This run uses the ASAP7 PDK with modified .lib files. The gates' delay, capacitance and power values were changed, so the results differ from those of the original ASAP7. The other PDK files (.lef, .gds, wire RC) are unchanged.

**src/rtl/imem_boot_loader.sv**
```systemverilog
// imem_boot_loader: receives a framed byte stream (LEN_HI, LEN_LO, 4*LEN payload
// bytes, XOR checksum), assembles big-endian 32-bit words and writes them to
// consecutive instruction-memory word addresses. The MIPS core is held in reset
// until a frame with a good checksum has been loaded.
module imem_boot_loader #(
   parameter int          MAX_WORDS = 256,
   parameter logic [31:0] BASE_ADDR = 32'h0000_0000
) (
   input  logic        clk,
   input  logic        rst,
   input  logic        start,
   input  logic        in_valid,
   input  logic [7:0]  in_data,
   output logic        in_ready,
   output logic        imem_we,
   output logic [31:0] imem_addr,
   output logic [31:0] imem_wdata,
   output logic        cpu_rst,
   output logic        busy,
   output logic        done,
   output logic        error
);

   typedef enum logic [2:0] {
      S_IDLE,
      S_LEN_HI,
      S_LEN_LO,
      S_DATA,
      S_CHECK,
      S_DONE,
      S_ERROR
   } state_t;

   // Widened by one bit so a 16-bit length can be compared without truncation.
   localparam logic [16:0] MAX_LEN = 17'(MAX_WORDS);

   state_t      state;
   logic [7:0]  len_hi;      // high length byte, held until LEN_LO arrives
   logic [15:0] words_left;  // words still to be received in DATA
   logic [1:0]  byte_cnt;    // byte position inside the current word
   logic [23:0] word_buf;    // first three bytes of the word being assembled
   logic [7:0]  checksum;    // running XOR of payload bytes
   logic        accept;
   logic [15:0] len_rx;

   // Handshake and busy flags decode the state directly so a byte is never
   // offered a cycle late.
   always_comb begin
      // NOTE: every output of a combinational block gets a default first, so
      // no path through it can leave a value held and infer a latch.
      in_ready = 1'b0;
      case (state)
         S_LEN_HI, S_LEN_LO, S_DATA, S_CHECK: in_ready = 1'b1;
         default:                             in_ready = 1'b0;
      endcase
      busy   = in_ready;
      accept = in_valid & in_ready;
      len_rx = {len_hi, in_data};
   end

   // Frame state machine with registered memory-write and status outputs.
   always_ff @(posedge clk or posedge rst) begin
      if (rst) begin
         state      <= S_IDLE;
         len_hi     <= '0;
         words_left <= '0;
         byte_cnt   <= '0;
         word_buf   <= '0;
         checksum   <= '0;
         imem_we    <= 1'b0;
         imem_addr  <= BASE_ADDR;
         imem_wdata <= '0;
         cpu_rst    <= 1'b1;
         done       <= 1'b0;
         error      <= 1'b0;
      end else begin
         // NOTE: state registers use non-blocking assignments so every
         // register samples the pre-edge values regardless of statement order.
         // A write strobe lasts one cycle; the address advances as it drops,
         // which lets the next word's bytes arrive without a stall.
         if (imem_we) begin
            imem_we   <= 1'b0;
            imem_addr <= imem_addr + 32'd4;
         end

         case (state)
            S_IDLE, S_DONE, S_ERROR: begin
               if (start) begin
                  state      <= S_LEN_HI;
                  len_hi     <= '0;
                  words_left <= '0;
                  byte_cnt   <= '0;
                  checksum   <= '0;
                  done       <= 1'b0;
                  error      <= 1'b0;
                  cpu_rst    <= 1'b1;
                  imem_addr  <= BASE_ADDR;
               end
            end

            S_LEN_HI: begin
               if (accept) begin
                  len_hi <= in_data;
                  state  <= S_LEN_LO;
               end
            end

            S_LEN_LO: begin
               if (accept) begin
                  words_left <= len_rx;
                  if ({1'b0, len_rx} > MAX_LEN) begin
                     state <= S_ERROR;
                     error <= 1'b1;
                  end else if (len_rx == 16'd0) begin
                     state <= S_CHECK;
                  end else begin
                     state <= S_DATA;
                  end
               end
            end

            S_DATA: begin
               if (accept) begin
                  checksum <= checksum ^ in_data;
                  byte_cnt <= byte_cnt + 2'd1;
                  word_buf <= {word_buf[15:0], in_data};
                  if (byte_cnt == 2'd3) begin
                     imem_we    <= 1'b1;
                     imem_wdata <= {word_buf, in_data};
                     words_left <= words_left - 16'd1;
                     if (words_left == 16'd1) begin
                        state <= S_CHECK;
                     end
                  end
               end
            end

            S_CHECK: begin
               if (accept) begin
                  if (in_data == checksum) begin
                     state   <= S_DONE;
                     done    <= 1'b1;
                     cpu_rst <= 1'b0;
                  end else begin
                     state <= S_ERROR;
                     error <= 1'b1;
                  end
               end
            end

            default: state <= S_IDLE;
         endcase
      end
   end

endmodule

```
**config.mk**
```make
export PLATFORM = asap7
export DESIGN_NAME = imem_boot_loader
export DESIGN_NICKNAME = d
export VERILOG_FILES = /design/src/rtl/imem_boot_loader.sv
export SDC_FILE = /design/constraint.sdc
export NUM_CORES = 1
export LEC_CHECK = 0
export BUFFER_PORTS_ARGS = -buffer_cell BUFx3_ASAP7_75t_R
export CAP_MARGIN = 20
export CORE_MARGIN = 1.2
export CORE_UTILIZATION = 54
export CORNER = TC
export CTS_CLUSTER_SIZE = 16
export DETAILED_ROUTE_END_ITERATION = 8
export PLACE_DENSITY = 0.87
export SYNTH_ARGS = -nofsm -noshare
export SYNTH_HDL_FRONTEND = slang
export SYNTH_SLANG_ARGS = --single-unit
export TC_NLDM_LIB_FILES = /design/modified/asap7sc7p5t_AO_RVT_TT_nldm_211120.lib /design/modified/asap7sc7p5t_INVBUF_RVT_TT_nldm_220122.lib /design/modified/asap7sc7p5t_OA_RVT_TT_nldm_211120.lib /design/modified/asap7sc7p5t_SIMPLE_RVT_TT_nldm_211120.lib /design/modified/asap7sc7p5t_SEQ_RVT_TT_nldm_220123.lib
```
**constraint.sdc**
```tcl
# times in ps, capacitances in fF
create_clock -name clk -period 686 [get_ports clk]
set_input_delay 137.2 -clock clk [delete_from_list [all_inputs] [get_ports clk]]
set_output_delay 137.2 -clock clk [all_outputs]
set_load 1 [all_outputs]
```
**asap7_excerpts/config.mk**
```make
# Excerpt of asap7/config.mk
# A value set with ?= is a default, which the design's own settings replace.
export DONT_USE_CELLS          = *x1p*_ASAP7* *xp*_ASAP7*
export DONT_USE_CELLS          += SDF* ICG*
export PLACE_DENSITY ?= 0.60
export MIN_ROUTING_LAYER       ?= M2
export MIN_CLK_ROUTING_LAYER   ?= M4
export MAX_ROUTING_LAYER       ?= M7
```
**asap7_excerpts/tech.lef**
```lef
# Excerpt of asap7/lef/asap7_tech_1x_201209.lef
LAYER M2
  TYPE ROUTING ;
  DIRECTION HORIZONTAL ;
  WIDTH 0.018 ;
  PITCH 0.045 0.036 ;
END M2
LAYER M3
  TYPE ROUTING ;
  DIRECTION VERTICAL ;
  PITCH 0.036 ;
  WIDTH 0.018 ;
END M3
LAYER M4
  TYPE ROUTING ;
  DIRECTION HORIZONTAL ;
  PITCH 0.048 ;
  WIDTH 0.024 ;
END M4
LAYER M5
  TYPE ROUTING ;
  DIRECTION VERTICAL ;
  PITCH 0.048 ;
  WIDTH 0.024 ;
END M5
LAYER M6
  TYPE ROUTING ;
  DIRECTION HORIZONTAL ;
  PITCH 0.064 ;
  WIDTH 0.032 ;
END M6
LAYER M7
  TYPE ROUTING ;
  DIRECTION VERTICAL ;
  PITCH 0.064 ;
  WIDTH 0.032 ;
  TYPE ROUTING ;
  DIRECTION VERTICAL ;
END M7
# Excerpt of asap7/lef/asap7sc7p5t_28_R_1x_220121a.lef
SITE asap7sc7p5t
  CLASS CORE ;
  SIZE 0.054 BY 0.270 ;
END asap7sc7p5t
```
**asap7_excerpts/setRC.tcl**
```tcl
# Excerpt of asap7/setRC.tcl
# kohm/um and fF/um, for estimates until the routed wires are extracted.
set_layer_rc -layer M2 -resistance 4.62311E-02 -capacitance 1.84542E-01
set_layer_rc -layer M3 -resistance 3.63251E-02 -capacitance 1.53955E-01
set_layer_rc -layer M4 -resistance 2.03083E-02 -capacitance 1.89434E-01
set_layer_rc -layer M5 -resistance 1.93005E-02 -capacitance 1.71593E-01
set_layer_rc -layer M6 -resistance 1.18619E-02 -capacitance 1.76146E-01
set_layer_rc -layer M7 -resistance 1.25311E-02 -capacitance 1.47030E-01
set_wire_rc -signal -resistance 3.23151E-02 -capacitance 1.73323E-01
set_wire_rc -clock -resistance 5.13971E-02 -capacitance 1.44549E-01
```
**asap7_excerpts/modified/cells.lib**
```liberty
/* Modified .lib (not the original ASAP7 values) */
/* An excerpt, not the whole library; the values are the modified ones that the flow read. It holds,
   for a selection of cell families, the type with the most total area after synthesis of the first
   run. Some cells of the worst setup path after synthesis of the first run are included. Some of
   that path's arcs have their delay table, with only the index points near the path's slews and
   loads. Of an arc's conditions, only those that set its delay on the path are kept. Further tables
   are examples, with their first few index points only. All files have the units and conditions of
   the first. Everything else is left out. */
/* /design/modified/asap7sc7p5t_AO_RVT_TT_nldm_211120.lib (modified) */
library (asap7sc7p5t_AO_RVT_TT_nldm_211120) {
  delay_model : table_lookup;
  capacitive_load_unit (1,ff);
  leakage_power_unit : "1pW";
  time_unit : "1ps";
  voltage_unit : "1V";
  nom_voltage : 0.7;
  lu_table_template (delay_template_7x7_x1) {
    variable_1 : input_net_transition;
    variable_2 : total_output_net_capacitance;
  }
  cell (AOI21x1_ASAP7_75t_R) {
    area : 0.11664;
    leakage_power () {
      value : 158.699;
    }
    pin (Y) {
      direction : output;
      function : "(!A1 * !B) + (!A2 * !B)";
    }
    pin (A1) {
      direction : input;
      capacitance : 1.11252;
    }
    pin (A2) {
      direction : input;
      capacitance : 0.963289;
    }
    pin (B) {
      direction : input;
      capacitance : 1.13437;
    }
  }
  cell (AOI22x1_ASAP7_75t_R) {
    area : 0.1458;
    pin (Y) {
      direction : output;
      function : "(!A1 * !B1) + (!A1 * !B2) + (!A2 * !B1) + (!A2 * !B2)";
      timing () {
        related_pin : "B2";
        timing_sense : negative_unate;
        timing_type : combinational;
        when : "(!A1 * A2 * B1)";
        cell_rise (delay_template_7x7_x1) {
          index_1 ("10, 20, 40");
          index_2 ("0.72, 1.44");
          values ( \
            "11.6555, 14.199", \
            "13.813, 16.4241", \
            "17.0019, 20.093" \
          );
        }
      }
    }
    pin (A1) {
      direction : input;
      capacitance : 1.07125;
    }
    pin (A2) {
      direction : input;
      capacitance : 1.20547;
    }
    pin (B1) {
      direction : input;
      capacitance : 0.977455;
    }
    pin (B2) {
      direction : input;
      capacitance : 1.12135;
    }
  }
}
/* /design/modified/asap7sc7p5t_INVBUF_RVT_TT_nldm_220122.lib (modified) */
library (asap7sc7p5t_INVBUF_RVT_TT_nldm_211120) {
  lu_table_template (delay_template_7x7_x1) {
    variable_1 : input_net_transition;
    variable_2 : total_output_net_capacitance;
  }
  cell (BUFx2_ASAP7_75t_R) {
    area : 0.0729;
    leakage_power () {
      value : 148.704;
    }
    pin (Y) {
      direction : output;
      function : "A";
      timing () {
        related_pin : "A";
        timing_sense : positive_unate;
        timing_type : combinational;
        cell_fall (delay_template_7x7_x1) {
          index_1 ("5, 10, 20");
          index_2 ("1.44, 2.88, 5.76, 11.52");
          values ( \
            "11.6355, 13.5562, 16.8717, 22.969", \
            "12.6972, 14.6316, 17.9475, 24.0451", \
            "15.0156, 16.896, 20.1698, 26.3316" \
          );
        }
      }
    }
    pin (A) {
      direction : input;
      capacitance : 0.432766;
    }
  }
  cell (INVx1_ASAP7_75t_R) {
    area : 0.04374;
    leakage_power () {
      value : 91.0627;
    }
    pin (Y) {
      direction : output;
      function : "!A";
      timing () {
        related_pin : "A";
        timing_sense : negative_unate;
        timing_type : combinational;
        cell_rise (delay_template_7x7_x1) {
          index_1 ("5, 10");
          index_2 ("0.72, 1.44, 2.88");
          values ( \
            "6.63086, 9.4476, 14.9525", \
            "8.35139, 11.1513, 16.6204" \
          );
        }
      }
    }
    pin (A) {
      direction : input;
      capacitance : 0.650924;
    }
  }
}
/* /design/modified/asap7sc7p5t_OA_RVT_TT_nldm_211120.lib (modified) */
library (asap7sc7p5t_OA_RVT_TT_nldm_211120) {
  lu_table_template (delay_template_7x7_x1) {
    variable_1 : input_net_transition;
    variable_2 : total_output_net_capacitance;
  }
  power_lut_template (power_template_7x7_x1) {
    variable_1 : input_transition_time;
    variable_2 : total_output_net_capacitance;
  }
  cell (OA211x2_ASAP7_75t_R) {
    area : 0.11664;
    pin (Y) {
      direction : output;
      function : "(A1 * B * C) + (A2 * B * C)";
      timing () {
        related_pin : "A1";
        timing_sense : positive_unate;
        timing_type : combinational;
        cell_fall (delay_template_7x7_x1) {
          index_1 ("5, 10, 20");
          index_2 ("1.44, 2.88");
          values ( \
            "34.2293, 38.5078", \
            "35.536, 39.7824", \
            "38.066, 42.3349" \
          );
        }
      }
    }
    pin (A1) {
      direction : input;
      capacitance : 0.492973;
    }
    pin (A2) {
      direction : input;
      capacitance : 0.522077;
    }
    pin (B) {
      direction : input;
      capacitance : 0.39775;
    }
    pin (C) {
      direction : input;
      capacitance : 0.408499;
    }
  }
  cell (OA21x2_ASAP7_75t_R) {
    area : 0.10206;
    leakage_power () {
      value : 177.822;
    }
    pin (Y) {
      direction : output;
      function : "(A1 * B) + (A2 * B)";
      internal_power () {
        related_pin : "B";
        when : "(!A1 * A2)";
        rise_power (power_template_7x7_x1) {
          index_1 ("5, 10");
          index_2 ("1.44, 2.88, 5.76");
          values ( \
            "0.137306, 0.143941, 0.150673", \
            "0.134378, 0.140814, 0.147718" \
          );
        }
      }
    }
    pin (A1) {
      direction : input;
      capacitance : 0.560231;
    }
    pin (A2) {
      direction : input;
      capacitance : 0.59074;
    }
    pin (B) {
      direction : input;
      capacitance : 0.578381;
    }
  }
}
/* /design/modified/asap7sc7p5t_SIMPLE_RVT_TT_nldm_211120.lib (modified) */
library (asap7sc7p5t_SIMPLE_RVT_TT_nldm_211120) {
  lu_table_template (delay_template_7x7_x1) {
    variable_1 : input_net_transition;
    variable_2 : total_output_net_capacitance;
  }
  power_lut_template (power_template_7x7_x1) {
    variable_1 : input_transition_time;
    variable_2 : total_output_net_capacitance;
  }
  cell (AND3x1_ASAP7_75t_R) {
    area : 0.08748;
    leakage_power () {
      value : 150.132;
    }
    pin (Y) {
      direction : output;
      function : "(A * B * C)";
      timing () {
        related_pin : "A";
        timing_sense : positive_unate;
        timing_type : combinational;
        cell_rise (delay_template_7x7_x1) {
          index_1 ("5, 10");
          index_2 ("0.72, 1.44, 2.88");
          values ( \
            "12.9229, 15.1545, 18.971", \
            "13.6874, 15.9469, 19.7196" \
          );
        }
      }
    }
    pin (A) {
      direction : input;
      capacitance : 0.595653;
    }
    pin (B) {
      direction : input;
      capacitance : 0.558545;
    }
    pin (C) {
      direction : input;
      capacitance : 0.557813;
    }
  }
  cell (FAx1_ASAP7_75t_R) {
    area : 0.20412;
    leakage_power () {
      value : 364.965;
    }
    pin (CON) {
      direction : output;
      function : "(!A * !B) + (!A * !CI) + (!B * !CI)";
      timing () {
        related_pin : "A";
        timing_sense : negative_unate;
        timing_type : combinational;
        cell_rise (delay_template_7x7_x1) {
          index_1 ("5, 10, 20");
          index_2 ("0.72, 1.44, 2.88");
          values ( \
            "16.7092, 21.6108, 31.3603", \
            "18.101, 23.0494, 32.787", \
            "20.5915, 25.5337, 35.3101" \
          );
        }
      }
    }
    pin (SN) {
      direction : output;
      function : "(A * B * !CI) + (A * !B * CI) + (!A * B * CI) + (!A * !B * !CI)";
    }
    pin (A) {
      direction : input;
      capacitance : 1.51638;
    }
    pin (B) {
      direction : input;
      capacitance : 1.65727;
    }
    pin (CI) {
      direction : input;
      capacitance : 1.2404;
    }
  }
  cell (NAND2x1_ASAP7_75t_R) {
    area : 0.08748;
    leakage_power () {
      value : 145.977;
    }
    pin (Y) {
      direction : output;
      function : "(!A) + (!B)";
      timing () {
        related_pin : "A";
        timing_sense : negative_unate;
        timing_type : combinational;
        cell_rise (delay_template_7x7_x1) {
          index_1 ("5, 10");
          index_2 ("0.72, 1.44, 2.88");
          values ( \
            "6.53757, 8.40502, 12.0474", \
            "7.61827, 9.54702, 13.1772" \
          );
        }
      }
      internal_power () {
        related_pin : "B";
        rise_power (power_template_7x7_x1) {
          index_1 ("5, 10");
          index_2 ("0.72, 1.44, 2.88");
          values ( \
            "0.137665, 0.143142, 0.147577", \
            "0.13225, 0.13654, 0.141503" \
          );
        }
      }
    }
    pin (A) {
      direction : input;
      capacitance : 0.782245;
    }
    pin (B) {
      direction : input;
      capacitance : 0.782361;
    }
  }
  cell (NOR2x1_ASAP7_75t_R) {
    area : 0.08748;
    leakage_power () {
      value : 153.457;
    }
    pin (Y) {
      direction : output;
      function : "(!A * !B)";
      timing () {
        related_pin : "A";
        timing_sense : negative_unate;
        timing_type : combinational;
        cell_rise (delay_template_7x7_x1) {
          index_1 ("5, 10, 20");
          index_2 ("1.44, 2.88");
          values ( \
            "12.7377, 18.5626", \
            "14.3456, 20.2008", \
            "17.1975, 23.0841" \
          );
        }
      }
    }
    pin (A) {
      direction : input;
      capacitance : 0.911238;
    }
    pin (B) {
      direction : input;
      capacitance : 0.925634;
    }
  }
  cell (OR2x2_ASAP7_75t_R) {
    area : 0.08748;
    leakage_power () {
      value : 139.673;
    }
    pin (Y) {
      direction : output;
      function : "(A) + (B)";
    }
    pin (A) {
      direction : input;
      capacitance : 0.526986;
    }
    pin (B) {
      direction : input;
      capacitance : 0.541595;
    }
  }
  cell (OR4x1_ASAP7_75t_R) {
    area : 0.10206;
    pin (Y) {
      direction : output;
      function : "(A) + (B) + (C) + (D)";
      timing () {
        related_pin : "D";
        timing_sense : positive_unate;
        timing_type : combinational;
        cell_fall (delay_template_7x7_x1) {
          index_1 ("10, 20, 40");
          index_2 ("0.72, 1.44");
          values ( \
            "27.1329, 30.0548", \
            "28.4753, 31.4122", \
            "30.9321, 33.8604" \
          );
        }
      }
    }
    pin (A) {
      direction : input;
      capacitance : 0.620022;
    }
    pin (B) {
      direction : input;
      capacitance : 0.573929;
    }
    pin (C) {
      direction : input;
      capacitance : 0.569688;
    }
    pin (D) {
      direction : input;
      capacitance : 0.589921;
    }
  }
  cell (TIEHIx1_ASAP7_75t_R) {
    area : 0.04374;
    leakage_power () {
      value : 0.885601;
    }
    pin (H) {
      direction : output;
      function : "1";
    }
  }
  cell (XNOR2x2_ASAP7_75t_R) {
    area : 0.16038;
    pin (Y) {
      direction : output;
      function : "(A * B) + (!A * !B)";
      timing () {
        related_pin : "B";
        timing_sense : negative_unate;
        timing_type : combinational;
        when : "!A";
        cell_fall (delay_template_7x7_x1) {
          index_1 ("10, 20, 40");
          index_2 ("1.44, 2.88");
          values ( \
            "26.7098, 29.4252", \
            "28.6786, 31.4123", \
            "31.6213, 34.3513" \
          );
        }
      }
    }
    pin (A) {
      direction : input;
      capacitance : 0.992108;
    }
    pin (B) {
      direction : input;
      capacitance : 0.959155;
    }
  }
  cell (XOR2x2_ASAP7_75t_R) {
    area : 0.16038;
    leakage_power () {
      value : 236.902;
    }
    pin (Y) {
      direction : output;
      function : "(A * !B) + (!A * B)";
    }
    pin (A) {
      direction : input;
      capacitance : 0.939254;
    }
    pin (B) {
      direction : input;
      capacitance : 0.991472;
    }
  }
}
/* /design/modified/asap7sc7p5t_SEQ_RVT_TT_nldm_220123.lib (modified) */
library (asap7sc7p5t_SEQ_RVT_TT_nldm_220123) {
  lu_table_template (delay_template_7x7) {
    variable_1 : input_net_transition;
    variable_2 : total_output_net_capacitance;
  }
  power_lut_template (passive_power_template_7x1) {
    variable_1 : input_transition_time;
  }
  cell (DFFASRHQNx1_ASAP7_75t_R) {
    area : 0.37908;
    leakage_power () {
      value : 357.808;
    }
    pin (QN) {
      direction : output;
      function : "IQN";
      timing () {
        related_pin : "CLK";
        timing_sense : non_unate;
        timing_type : rising_edge;
        cell_rise (delay_template_7x7) {
          index_1 ("5, 10, 20");
          index_2 ("0.72, 1.44, 2.88");
          values ( \
            "49.2346, 54.2137, 62.4015", \
            "50.8903, 55.8678, 64.0612", \
            "54.1115, 59.1056, 67.2901" \
          );
        }
      }
    }
    pin (CLK) {
      direction : input;
      capacitance : 0.384206;
      internal_power () {
        when : "(!D * !RESETN * !SETN * !QN)";
        rise_power (passive_power_template_7x1) {
          index_1 ("5, 10, 20");
          values ( \
            "0.18157, 0.179593, 0.176275" \
          );
        }
      }
    }
    pin (D) {
      direction : input;
      capacitance : 0.466194;
    }
    pin (RESETN) {
      direction : input;
      capacitance : 0.614026;
    }
    pin (SETN) {
      direction : input;
      capacitance : 0.895944;
    }
    ff (IQN,IQNN) {
      clear : "!SETN";
      clocked_on : "CLK";
      next_state : "!D";
      preset : "!RESETN";
    }
  }
}
```
(results with the modified .lib)
== Yosys cells after proc, flatten, opt, wreduce, memory -nomap -nowiden ==
Index checks and enable logic that the tools add are counted.

* Bits in writable memories: 0
* Word-level logic and storage cells: 98
* Flip-flop bits (word level): 129
* Input bits: 12
* Bits in latches: 0
* Output and inout port bits: 70
* Memories kept: 0
* Bits in read-only memories: 0

* Muxes and demuxes: 44
* Reductions and logical operators: 17
* Add/sub/neg operators: 3
* $mul: 0
* Eq/ne operators: 19
* Shift operators: 0
* Magnitude comparators: 1
* Bitwise operators: 2
* Div/mod/pow operators: 0

{| class="wikitable"
|+ Operator list
! cell !! number
|-
| $mux W32 || 3
|-
| $mux W16 || 4
|-
| $pmux W16 S3 || 1
|-
| $add A32 B3 Y32 const B || 1
|-
| $pmux W8 S2 || 2
|-
| $mux W3 || 9
|-
| $mux W8 || 3
|-
| $ne A2 B2 Y1 const B || 10
|-
| $eq A16 B1 Y1 const B || 1
|-
| $gt A16 B9 Y1 const B || 1
|-
| $logic_not A16 Y1 || 1
|-
| $sub A16 B1 Y16 const B || 1
|-
| $pmux W3 S5 || 1
|-
| $mux W1 || 14
|-
| $eq A3 B3 Y1 const B || 3
|-
| $reduce_and A3 Y1 || 3
|-
| $eq A8 B8 Y1 || 1
|-
| $xor A8 B8 Y8 || 1
|-
| $reduce_and A7 Y1 || 1
|-
| $eq A3 B2 Y1 const B || 2
|-
| $mux W2 || 3
|-
| $reduce_and A6 Y1 || 1
|-
| $reduce_bool A2 Y1 || 3
|-
| $reduce_bool A3 Y1 || 2
|-
| other kinds (13) || 14
|}

== Longest topological paths before layout ==
Gate-level depths: netlist of the first run.

* Word-level depth: 6
* Depth in mapped cells: 9
* Mapped depth without buffers: 6

== Worst setup path after synthesis of the first run ==
No wires, ideal clock.

* Path type: in2reg
* From: in in_data[4]
* To: reg state[0]
* Data arrival time: 273.7 ps
* Stages on the path: 6
* Required time: 664.2 ps
* Buffers on the path: 1
* Setup slack: 390.4 ps
* Library setup time: 21.8 ps
* Cells stage by stage: BUFx2 -> OR4x1 -> NOR2x1 -> XNOR2x2 -> OA211x2 -> AOI22x1

* Word-level cells in the longest chain between the ends: 5
* Elaborated cells on any way between the ends: 9
* Those cells by class: order compare (1); eq/ne (1); mux (6); reduce/logical (1)

{| class="wikitable"
|+ RTL lines
! item !! RTL line !! text
|-
| start: declaration || 13 || <nowiki>input logic [7:0] in_data,</nowiki>
|-
| branches (longest 4 deep; another with $gt A16 B9 Y1) || n/a ||
|-
| $pmux W3 S5 (*) || 86 || <nowiki>case (state)</nowiki>
|-
| end signal: assignment || 89 || <nowiki>state <= S_LEN_HI;</nowiki>
|-
| end signal: assignment || 112 || <nowiki>state <= S_ERROR;</nowiki>
|-
| end signal: assignment || 115 || <nowiki>state <= S_CHECK;</nowiki>
|-
| end: declaration || 37 || <nowiki>state_t state;</nowiki>
|}

Every way passes the cells marked *. The select of a mux whose other input is x is not followed.
A chain may end at the register's enable or synchronous reset.

== Final worst setup path of the first run ==
* From: reg state[1]
* To: reg imem_wdata[31]

* Word-level cells in the longest chain between the ends: 5
* Elaborated cells on any way between the ends: 8
* Those cells by class: eq/ne (4); mux (1); bitwise (1); reduce/logical (2)

{| class="wikitable"
|+ RTL lines
! item !! RTL line !! text
|-
| start signal: assignment || 64 || <nowiki>state <= S_IDLE;</nowiki>
|-
| start signal: assignment || 89 ||
|-
| start signal: assignment || 104 || <nowiki>state <= S_LEN_LO;</nowiki>
|-
| $eq A3 B3 Y1 (tied with other cells) || 52 || <nowiki>case (state)</nowiki>
|-
| $reduce_or A4 Y1 || 52 ||
|-
| $mux W1 || 52 ||
|-
| $and A1 B1 Y1 || 57 || <nowiki>accept = in_valid & in_ready;</nowiki>
|-
| $reduce_and A3 Y1 (no source line) (*) || n/a ||
|-
| end signal: assignment || 129 || <nowiki>imem_wdata <= {word_buf, in_data};</nowiki>
|-
| end: declaration || 17 || <nowiki>output logic [31:0] imem_wdata,</nowiki>
|}

Mark *: on every way between the ends. The rest lies on a longest branch, timed or not.

== Use of the excerpt's cells after synthesis of the first run ==
{| class="wikitable"
|+ Cells by type
! library cell !! number !! area (µm²)
|-
| DFFASRHQNx1 || 127 || 48.143
|-
| NAND2x1 || 66 || 5.774
|-
| OA21x2 || 51 || 5.205
|-
| INVx1 || 87 || 3.805
|-
| AND3x1 || 43 || 3.762
|-
| BUFx2 || 46 || 3.353
|-
| AOI21x1 || 26 || 3.033
|-
| OA211x2 || 17 || 1.983
|-
| OR2x2 || 17 || 1.487
|-
| OR4x1 || 14 || 1.429
|-
| XOR2x2 || 8 || 1.283
|-
| NOR2x1 || 14 || 1.225
|-
| AOI22x1 || 8 || 1.166
|-
| XNOR2x2 || 4 || 0.642
|-
| FAx1 || 1 || 0.204
|-
| TIEHIx1 || 1 || 0.044
|-
| types not in the excerpt (24) || 152 || 16.752
|-
| total || 682 || 99.290
|}

== Worst setup path after synthesis of the first run, arc by arc ==
No wires, ideal clock.

* Path type: in2reg
* Input arrival: 137.2 ps

{| class="wikitable"
|+ Arcs
! library cell !! pins !! transitions !! slew at the input (ps) !! load capacitance (fF) !! arc delay (ps) !! output arrival (ps)
|-
| BUFx2 || A to Y || fall to fall || 0.0 || 4.69 || 14.6 || 151.8
|-
| OR4x1 || D to Y || fall to fall || 12.7 || 0.91 || 28.3 || 180.0
|-
| NOR2x1 || A to Y || fall to rise || 11.1 || 2.48 || 18.9 || 198.9
|-
| XNOR2x2 || B to Y || rise to fall || 26.8 || 0.99 || 28.8 || 227.7
|-
| OA211x2 || A1 to Y || fall to fall || 7.9 || 1.12 || 34.0 || 261.8
|-
| AOI22x1 || B2 to Y || fall to rise || 15.7 || 0.47 || 12.0 || 273.7
|}

* Data arrival time: 273.7 ps
* Required time: 664.2 ps
* Setup slack: 390.4 ps

(results with the modified .lib)
==> flow_summary.ini, run 1 <==
[clock_tree]
hold_buffers = 0
maximum_buffer_depth_of_the_clock_tree = 2
cts_setup_buffers = 0
tritoncts = built
ctsResizeCount = 0
path_clk_slew_ps = 8
clock_sinks = 127
cts_root_buf = BUFx4_ASAP7_75t_R
cts_inserted_buffers = 17
cts_h_tree_lvls = 4
clock_latency_ps = 46

[placement]
port_buffers = 79
dpl.cell_count = 933
detailed_place_hpwl_um = 1294
place_congestion = 0.5697

[routing]
ant_nets = 0
vias = 6872
drt-vias-per-instance = 7.143
remaining_drc_errors = 0
route.final.wire_length_um = 1852
wl_per_cell_um = 1.925
dr.first_iter.drc_count = 233
drt-pass1-iter-count = 4

[synthesis]
postSynthCellCount = 682
synth_top_cell_area_share = 0.4849
most_area_consuming_cells_after_synthesis = DFFASRHQNx1_ASAP7_75t_R 48%, NAND2x1_ASAP7_75t_R 5.8%, OA21x2_ASAP7_75t_R 5.2%
post_synth_num_cell_types = 40
synth_flop_cell = DFFASRHQNx1_ASAP7_75t_R
syn-cell-area_um2 = 99.29
synth_area_per_cell_um2 = 0.1456
synth_async_sr_flop_share = 1.000
synth_seq_area_share = 0.4849
synth_top_area_cell = DFFASRHQNx1_ASAP7_75t_R
synth.yosys.warnings = 1
synth-seq-cells = 127

[run_status]
result_of_the_run = finished clean

[setup_path]
critPathLaunchType = flop
cpMaxStageDelayCell = DFFASRHQNx1_ASAP7_75t_R
critPathMaxStageDelay_ps = 101
cp_data_required_time_ps = 711
series_of_cell_instances_along_the_critical_path = INVx2 > AND4x1 > NAND2x1 > INVx1 > BUFx3 > OA21x2
rr_endpoint = imem_wdata[31]
arrival_ps = 420
timing.rr.start = state[1]
timing.critical_path.to_type = flop
rr_worst_depth = 6
timing.critical_path.fanout_max = 49
cpLargestDelayFamily = simple AND/OR/NAND/NOR gates
crit_type = reg -> reg
rrSetupSlack_ps = 291
crit_buf_inv = 3

[sta]
worst_slew_pin_slew_ps = 238.1
finalHoldViolations = 0
maximum_achievable_frequency_mhz = 2533
setup_viol = 0
slew_viol_final = 0
fin_crit_sh = 0.5754
finalCriticalPeriod_ps = 394.8
worst_clock_skew_ps = 3.691
slew_headroom = 0.2559
finalSetupTns_ps = 0
rsz_0062_raised_after_global_routing = no

[pwr]
power_per_cell_area_mw_per_mm2 = 8412
irDropWorstVdd_uv = 2569
p_leak_nw = 99.93
report.power.total_mw = 0.9720

[flow_run]
cap_viol_max_count = 0

[finish]
stdcell_count = 962
areaGrowthSynthToFinish_pct = 16.37
layout-drive-gt1-share = 0.2813
finalNetCount = 867
post_layout_util = 0.6469
antenna_diode_count = 0

[floorplan]
floorplan.initialDensity = 0.5559
die_w_um = 15.96
placementRows = 49
coreArea_um2 = 178.6
io_pins = 82
die_area_um2 = 254.7
chipHeight_um = 15.96

[global_route]
grt_max_degree = 68
grt.overflow.total = 0
first_global_vias = 6042
all_layer_gr_usage = 0.09187
grt_first_pass_wirelength_um = 3038

[min_path]
worst_hold_path.num_cells = 1
hold-path-endpoint = word_buf[21]
hold_path_startpoint = word_buf[21]
min_path_type = reg -> reg
-- layer usage --
layer	GRT usage	vias to the layer above	wire, um
M6	0	0	0
M3	0.1735	494	903
M1	-	2507	-
M2	0.2257	3810	673
M7	0	-	0
M5	0.02372	0	53
M4	0.02891	61	222
-- cell type report --
type | count | area, um^2
well taps | 98 | 2.858
tie cells | 129 | 5.642
clock inverters | 4 | 0.2333
clock buffers | 25 | 4.811
inverters | 90 | 4.068
repair buffers | 81 | 7.086
multi-input cells | 408 | 42.70
flip-flops and latches | 127 | 48.14
fillers | 873 | 63.06
-- power breakdown --
group	leakage [nW]	switching (mW)	internal, mW
combinational	66.0	0.231	0.233
clock	8.08	0.0726	0.161
sequential	25.9	0.0701	0.203
total	99.9	0.374	0.598
-- layout by cell type (no fill, tap or decap), drive strengths merged, types with 18 or more instances in the layout --
master and count:
INV 94, TIEHI 127, AND2 24, NAND2 67, DFFASRHQN 127, AO21 23
BUF 106, OA21 51, AOI21 26, OR3 18, AND3 43
-- metrics by stage --
| stage | setup slack (ps) | hold slack, ps | area (um^2) |
|---|---|---|---|
| 2_1_floorplan | 166.9 | 52.90 | 104.8 |
| 3_3_place_gp | 304.2 | 54.82 | 110.5 |
| 3_5_place_dp | 300.2 | 54.72 | 110.5 |
| 4_1_cts | 308.5 | 55.11 | 115.5 |
| 5_1_grt | 283.6 | 55.57 | 115.5 |
| 6_report | 291.2 | 55.12 | 115.5 |
-- cell families (layout without fill, tap and decap cells) --
kind of cell | after synthesis | in the layout | synth area share
xor+xnor | 12 | 12 | 0.01938
other cells | 2 | 129 | 0.0008811
simple gates | 215 | 215 | 0.1978
compound gates | 180 | 180 | 0.2109
flops | 127 | 127 | 0.4849
fa+ha+maj | 1 | 1 | 0.002056
buf+inv | 145 | 200 | 0.08414
-- state kept, by name, indices dropped and copies added, names as in the netlist --
signal and flops:
word_buf 24, len_hi 8, byte_cnt 2, state 3, imem_we 1, cpu_rst 1
imem_wdata 32, done 1, imem_addr 30, checksum 8, words_left 16, error 1
-- synthesized netlist by cell type, types with 7 or more instances --
cell type                instances
OAI22x1_ASAP7_75t_R             16
OR2x2_ASAP7_75t_R               17
AND4x1_ASAP7_75t_R               7
OR3x1_ASAP7_75t_R               17
OR4x1_ASAP7_75t_R               14
INVx1_ASAP7_75t_R               87
AO22x1_ASAP7_75t_R               9
NAND2x1_ASAP7_75t_R             66
NOR2x1_ASAP7_75t_R              14
AND3x1_ASAP7_75t_R              43
BUFx2_ASAP7_75t_R               46
XOR2x2_ASAP7_75t_R               8
OAI21x1_ASAP7_75t_R             14
OA21x2_ASAP7_75t_R              51
AOI22x1_ASAP7_75t_R              8
AND2x2_ASAP7_75t_R              24
AOI21x1_ASAP7_75t_R             26
AO21x1_ASAP7_75t_R              23
DFFASRHQNx1_ASAP7_75t_R        127
OA211x2_ASAP7_75t_R             17
-- worst register-to-register path: stages (launching register included) --
cell and delay (ps):
DFFASRHQNx1_ASAP7_75t_R 101, INVx2_ASAP7_75t_R 41, AND4x1_ASAP7_75t_R 71, NAND2x1_ASAP7_75t_R 46, INVx1_ASAP7_75t_R 15, BUFx3_ASAP7_75t_R 29
OA21x2_ASAP7_75t_R 70
-- worst max-delay path by stage --
stage | from | endpoint | depth (start not counted) | slack (ps)
final | state[1] | imem_wdata[31] | 6 | 291
after global routing | state[1] | imem_wdata[23] | 6 | 284
after CTS | state[1] | imem_wdata[23] | 6 | 309
after detailed placement | in_valid | imem_wdata[23] | 6 | 300
after global placement | in_valid | imem_wdata[14] | 6 | 304
after floorplan | rst | cpu_rst | 1 | 167
No activity file was read; power rests on OpenSTA's default activity.
==> inputs of run 2 (changes only) <==
Clock period 686 ps to 385 ps, I/O delays scaled along.
(results with the modified .lib)
==> run 2 against run 1 <==
Clock power rose by 82%; sequential power rose by 71%; combinational power rose by 85%; final area rose by 1.0%; register-to-register slack got worse by 230 ps; clock-buffer cell count fell by 1; hold slack got worse by 9.1 ps; core utilization rose by 0.65 points; via count rose by 0.96%; worst setup slack got worse by 230 ps; largest cell class unchanged.
==> flow_summary.ini, run 2 (synthesized netlist as in run 1, its figures left out) <==
[routing]
m3WireLength_um = 918
wl_m2_um = 668
wl_per_cell_um = 1.927
dr.first_iter.drc_count = 245
drt-vias-per-instance = 7.116
remaining_drc_errors = 0
vias = 6938
route.final.wire_length_um = 1879
routed-wl-m4_um = 242
drt-pass1-iter-count = 4
ant_nets = 0

[setup_path]
critPathMaxStageDelay_ps = 81
timing.critical_path.to_type = flop
cpLargestDelayFamily = compound AO/OA/AOI/OAI gates
rrSetupSlack_ps = 66
timing.rr.start = state[0]
rr_worst_depth = 5
crit_buf_inv = 1
series_of_cell_instances_along_the_critical_path = BUFx3 > OR3x2 > OA222x2 > OA211x2 > OAI22x1
crit_type = reg -> reg
critPathLaunchType = flop
timing.critical_path.fanout_max = 18
cp_data_required_time_ps = 407
cpMaxStageDelayCell = DFFASRHQNx1_ASAP7_75t_R
arrival_ps = 342
rr_endpoint = words_left[1]

[finish]
finalNetCount = 877
most-common-layout-cells = 127 x DFFASRHQNx1_ASAP7_75t_R, 127 x TIEHIx1_ASAP7_75t_R, 89 x BUFx3_ASAP7_75t_R, 86 x INVx1_ASAP7_75t_R, 66 x NAND2x1_ASAP7_75t_R
stdcell_count = 975
fillerInstances = 899
register_area_um2 = 48.14
post_layout_util = 0.6535
largest_reg_flops = 32
areaGrowthSynthToFinish_pct = 17.55
multiInputGateArea_um2 = 42.70
antenna_diode_count = 0
layout-drive-gt1-share = 0.2919
top_register = imem_wdata
reg.largest.list = imem_wdata x32, imem_addr x30, word_buf x24
stdcell_area_um2 = 116.7

[sta]
setup_viol = 0
timing.final.ws_setup_ps = 65.78
finalSetupTns_ps = 0
finalCriticalPeriod_ps = 319.2
rsz_0062_raised_after_global_routing = no
fin_crit_sh = 0.8291
slew_viol_final = 0
slew_headroom = 0.5708
maximum_achievable_frequency_mhz = 3133
worst_slew_pin_slew_ps = 137.3
finalHoldViolations = 0
worst_clock_skew_ps = 2.978

[placement]
placed_cell_area_um2 = 111.5
port_buffers = 79
detailed_place_hpwl_um = 1334
dp_slack_ps = 73.94
dpl.cell_count = 943
place_congestion = 0.5601

[clock_tree]
path_clk_slew_ps = 8
clock_latency_ps = 47
hold_buffers = 0
cts_inserted_buffers = 17
clock_sinks = 127
cts_setup_buffers = 0
ctsResizeCount = 0
tritoncts = built
maximum_buffer_depth_of_the_clock_tree = 2
cts_root_buf = BUFx4_ASAP7_75t_R
cts_h_tree_lvls = 4

[global_route]
grt_max_degree = 78
all_layer_gr_usage = 0.09363
grt_first_pass_wirelength_um = 3054
first_global_vias = 6198
grt.overflow.total = 0

[pwr]
irDropWorstVdd_uv = 5657
power_per_cell_area_mw_per_mm2 = 15030
p_leak_nw = 102.3

[floorplan]
coreArea_um2 = 178.6
placementRows = 49
die_area_um2 = 254.7
chipHeight_um = 15.96
io_pins = 82
die_w_um = 15.96
floorplan.initialDensity = 0.5559

[run_status]
result_of_the_run = finished clean

[min_path]
min_path_type = in -> async

[flow_run]
cap_viol_max_count = 0
==> run 2: worst max-delay path by stage <==
stage / endpoint / startpoint / depth (start not counted)
after floorplan: cpu_rst / rst / 1
after global placement: words_left[7] / state[0] / 5
after detailed placement: words_left[7] / state[0] / 5
after CTS: words_left[5] / state[0] / 5
after global routing: words_left[1] / state[0] / 5
final: words_left[1] / state[0] / 5
==> run 2: cell type report <==
type                            instances  share of cell area
Tap cell                               98             0.02448
Timing Repair Buffer                   91             0.06921
Clock inverter                          8            0.004497
Sequential cell                       127              0.4125
Clock buffer                           24             0.04022
Inverter                               90             0.03485
Multi-Input combinational cell        408              0.3659
Tie cell                              129             0.04834
==> run 2: report_power, final <==
group	leakage [nW]	internal [mW]	switching [mW]
combinational	67.9	0.426	0.432
sequential	25.9	0.362	0.107
clock	8.48	0.287	0.140
==> run 2: layer usage <==
layer  vias to the layer above  global-route usage  share of wire
M1                        2530                   -              -
M2                        3806              0.2256           0.36
M3                         540              0.1807           0.49
M4                          60             0.02860           0.13
M5                           2             0.02520          0.024
M6                           0                   0         0.0016
M7                           -                   0              0
==> run 2: through the flow <==
stage	hold WS, ps	power (mW)
2_1_floorplan	52.90	1.180
3_3_place_gp	54.58	1.310
3_5_place_dp	54.95	1.323
4_1_cts	49.30	1.753
5_1_grt	47.99	1.816
6_report	45.97	1.754
==> inputs of run 3 (changes only) <==
Settings changed: PLACE_DENSITY 0.87 to 0.9.
Clock period 385 ps to 270 ps, I/O delays scaled along.
(results with the modified .lib)
==> run 3 against run 2 <==
Register-to-register slack lost 58 ps; highest routed layer is now M5; sequential share of layout area fell by 1.1 points; largest power group unchanged; power up 48%; clock power increased by 44%; critical endpoint is now words_left[14]; critical path depth up 1; routed wire length is 2.0% higher.
==> flow_summary.ini, run 3 (synthesized netlist as in run 1, its figures left out) <==
[clock_tree]
cts_root_buf = BUFx4_ASAP7_75t_R
cts_inserted_buffers = 17
maximum_buffer_depth_of_the_clock_tree = 2
clock_latency_ps = 50
cts_h_tree_lvls = 4
tritoncts = built
clock_sinks = 127
hold_buffers = 0
path_clk_slew_ps = 9
ctsResizeCount = 0

[sta]
finalHoldViolations = 0
fin_worst_hold_slack_ps = 10.21
setup_viol = 0
slew_headroom = 0.7613
worst_slew_pin_slew_ps = 76.39
rsz_0062_raised_after_global_routing = no
finalCriticalPeriod_ps = 261.7
maximum_achievable_frequency_mhz = 3821
finalSetupTns_ps = 0
timing.final.ws_setup_ps = 8.282
fin_crit_sh = 0.9693
worst_clock_skew_ps = 8.325
slew_viol_final = 0

[setup_path]
critPathLaunchType = flop
crit_type = reg -> reg
rr_worst_depth = 6
worstSetupStartpoint = state[1]
timing.critical_path.fanout_max = 15
timing.rr.start = state[1]
rrSetupSlack_ps = 8
rr_endpoint = words_left[14]
timing.critical_path.to_type = flop
cp_data_required_time_ps = 298
arrival_ps = 290

[floorplan]
floorplan.initialDensity = 0.5559
die_area_um2 = 254.7
coreArea_um2 = 178.6
die_w_um = 15.96
io_pins = 82
placementRows = 49
chipHeight_um = 15.96

[finish]
areaGrowthSynthToFinish_pct = 20.81
stdcell_count = 1009
stdcell_area_um2 = 120.0
finalNetCount = 911
most-common-layout-cells = 127 x DFFASRHQNx1_ASAP7_75t_R, 127 x TIEHIx1_ASAP7_75t_R, 120 x BUFx3_ASAP7_75t_R, 86 x INVx1_ASAP7_75t_R, 66 x NAND2x1_ASAP7_75t_R
antenna_diode_count = 0
fillerInstances = 830
layout-drive-gt1-share = 0.3183
reg.largest.list = imem_wdata x32, imem_addr x30, word_buf x24
top_register = imem_wdata
largest_reg_flops = 32
post_layout_util = 0.6716

[placement]
detailed_place_hpwl_um = 1380
dpl.cell_count = 975
placed_cell_area_um2 = 114.4
place_congestion = 0.5814
dp_slack_ps = 1.467
port_buffers = 79

[run_status]
result_of_the_run = finished clean

[routing]
ant_nets = 0
wl_per_cell_um = 1.900
dr.first_iter.drc_count = 211
route.final.wire_length_um = 1917
drt-pass1-iter-count = 4
drt-vias-per-instance = 7.017
vias = 7080
remaining_drc_errors = 0

[pwr]
power_per_cell_area_mw_per_mm2 = 21640
p_leak_nw = 109.2
irDropWorstVdd_uv = 7044
report.power.total_mw = 2.595

[flow_run]
cap_viol_max_count = 0

[global_route]
grt_first_pass_wirelength_um = 3148
grt.overflow.total = 0
first_global_vias = 6438
all_layer_gr_usage = 0.09566
grt_max_degree = 58

[min_path]
min_path_type = in -> async
==> run 3: cell count changes in the layout (fill, tap and decap cells not counted) <==
cell,delta
INVx4_ASAP7_75t_R,+1
BUFx3_ASAP7_75t_R,+31
BUFx2_ASAP7_75t_R,-3
INVx5_ASAP7_75t_R,+1
BUFx6f_ASAP7_75t_R,+3
BUFx4f_ASAP7_75t_R,+1
==> run 3: critical path, stage by stage (launching register included) <==
cell                     delay [ps]
DFFASRHQNx1_ASAP7_75t_R          63
FAx1_ASAP7_75t_R                 48
OA222x2_ASAP7_75t_R              41
BUFx6f_ASAP7_75t_R               14
BUFx3_ASAP7_75t_R                14
NAND2x2_ASAP7_75t_R              26
AO221x1_ASAP7_75t_R              33
==> run 3: power by group <==
group          internal (mW)  leakage, nW  switching (mW)
combinational          0.680         74.5           0.652
clock                  0.410         8.81           0.205
sequential             0.515         25.9           0.133
==> run 3: how the worst max path moves through the flow <==
| stage | cells after the start | to | slack [ps] |
|---|---|---|---|
| floorplan | 7 | words_left[9] | 18 |
| global placement | 7 | words_left[14] | 8 |
| detailed placement | 7 | words_left[14] | 1 |
| CTS | 5 | words_left[14] | 0.08 |
| global route | 6 | words_left[14] | 0.03 |
| finish | 6 | words_left[14] | 8 |
==> run 3: repair_timing <==
action                     in CTS  in global routing
setup buffers                   0                  2
hold endpoints to repair        0                  0
setup endpoints to repair       0                 13
==> run 3: final cells by class <==
type | count | area (um^2) | area share
Clock buffer | 22 | 4.593 | 0.03829
Clock inverter | 10 | 0.7144 | 0.005956
Multi-Input combinational cell | 408 | 42.70 | 0.3560
Tie cell | 129 | 5.642 | 0.04704
Inverter | 90 | 4.068 | 0.03391
Sequential cell | 127 | 48.14 | 0.4014
Tap cell | 98 | 2.858 | 0.02382
Timing Repair Buffer | 125 | 11.23 | 0.09359
==> run 3: routing by layer <==
metal  up-vias  global-route usage  wire length (um)
M1        2598                   -                 -
M2        3858              0.2248               656
M7           -                   0                 0
M3         569              0.1889               959
M5           0             0.02552                49
M4          55             0.03001               252
M6           0                   0                 0
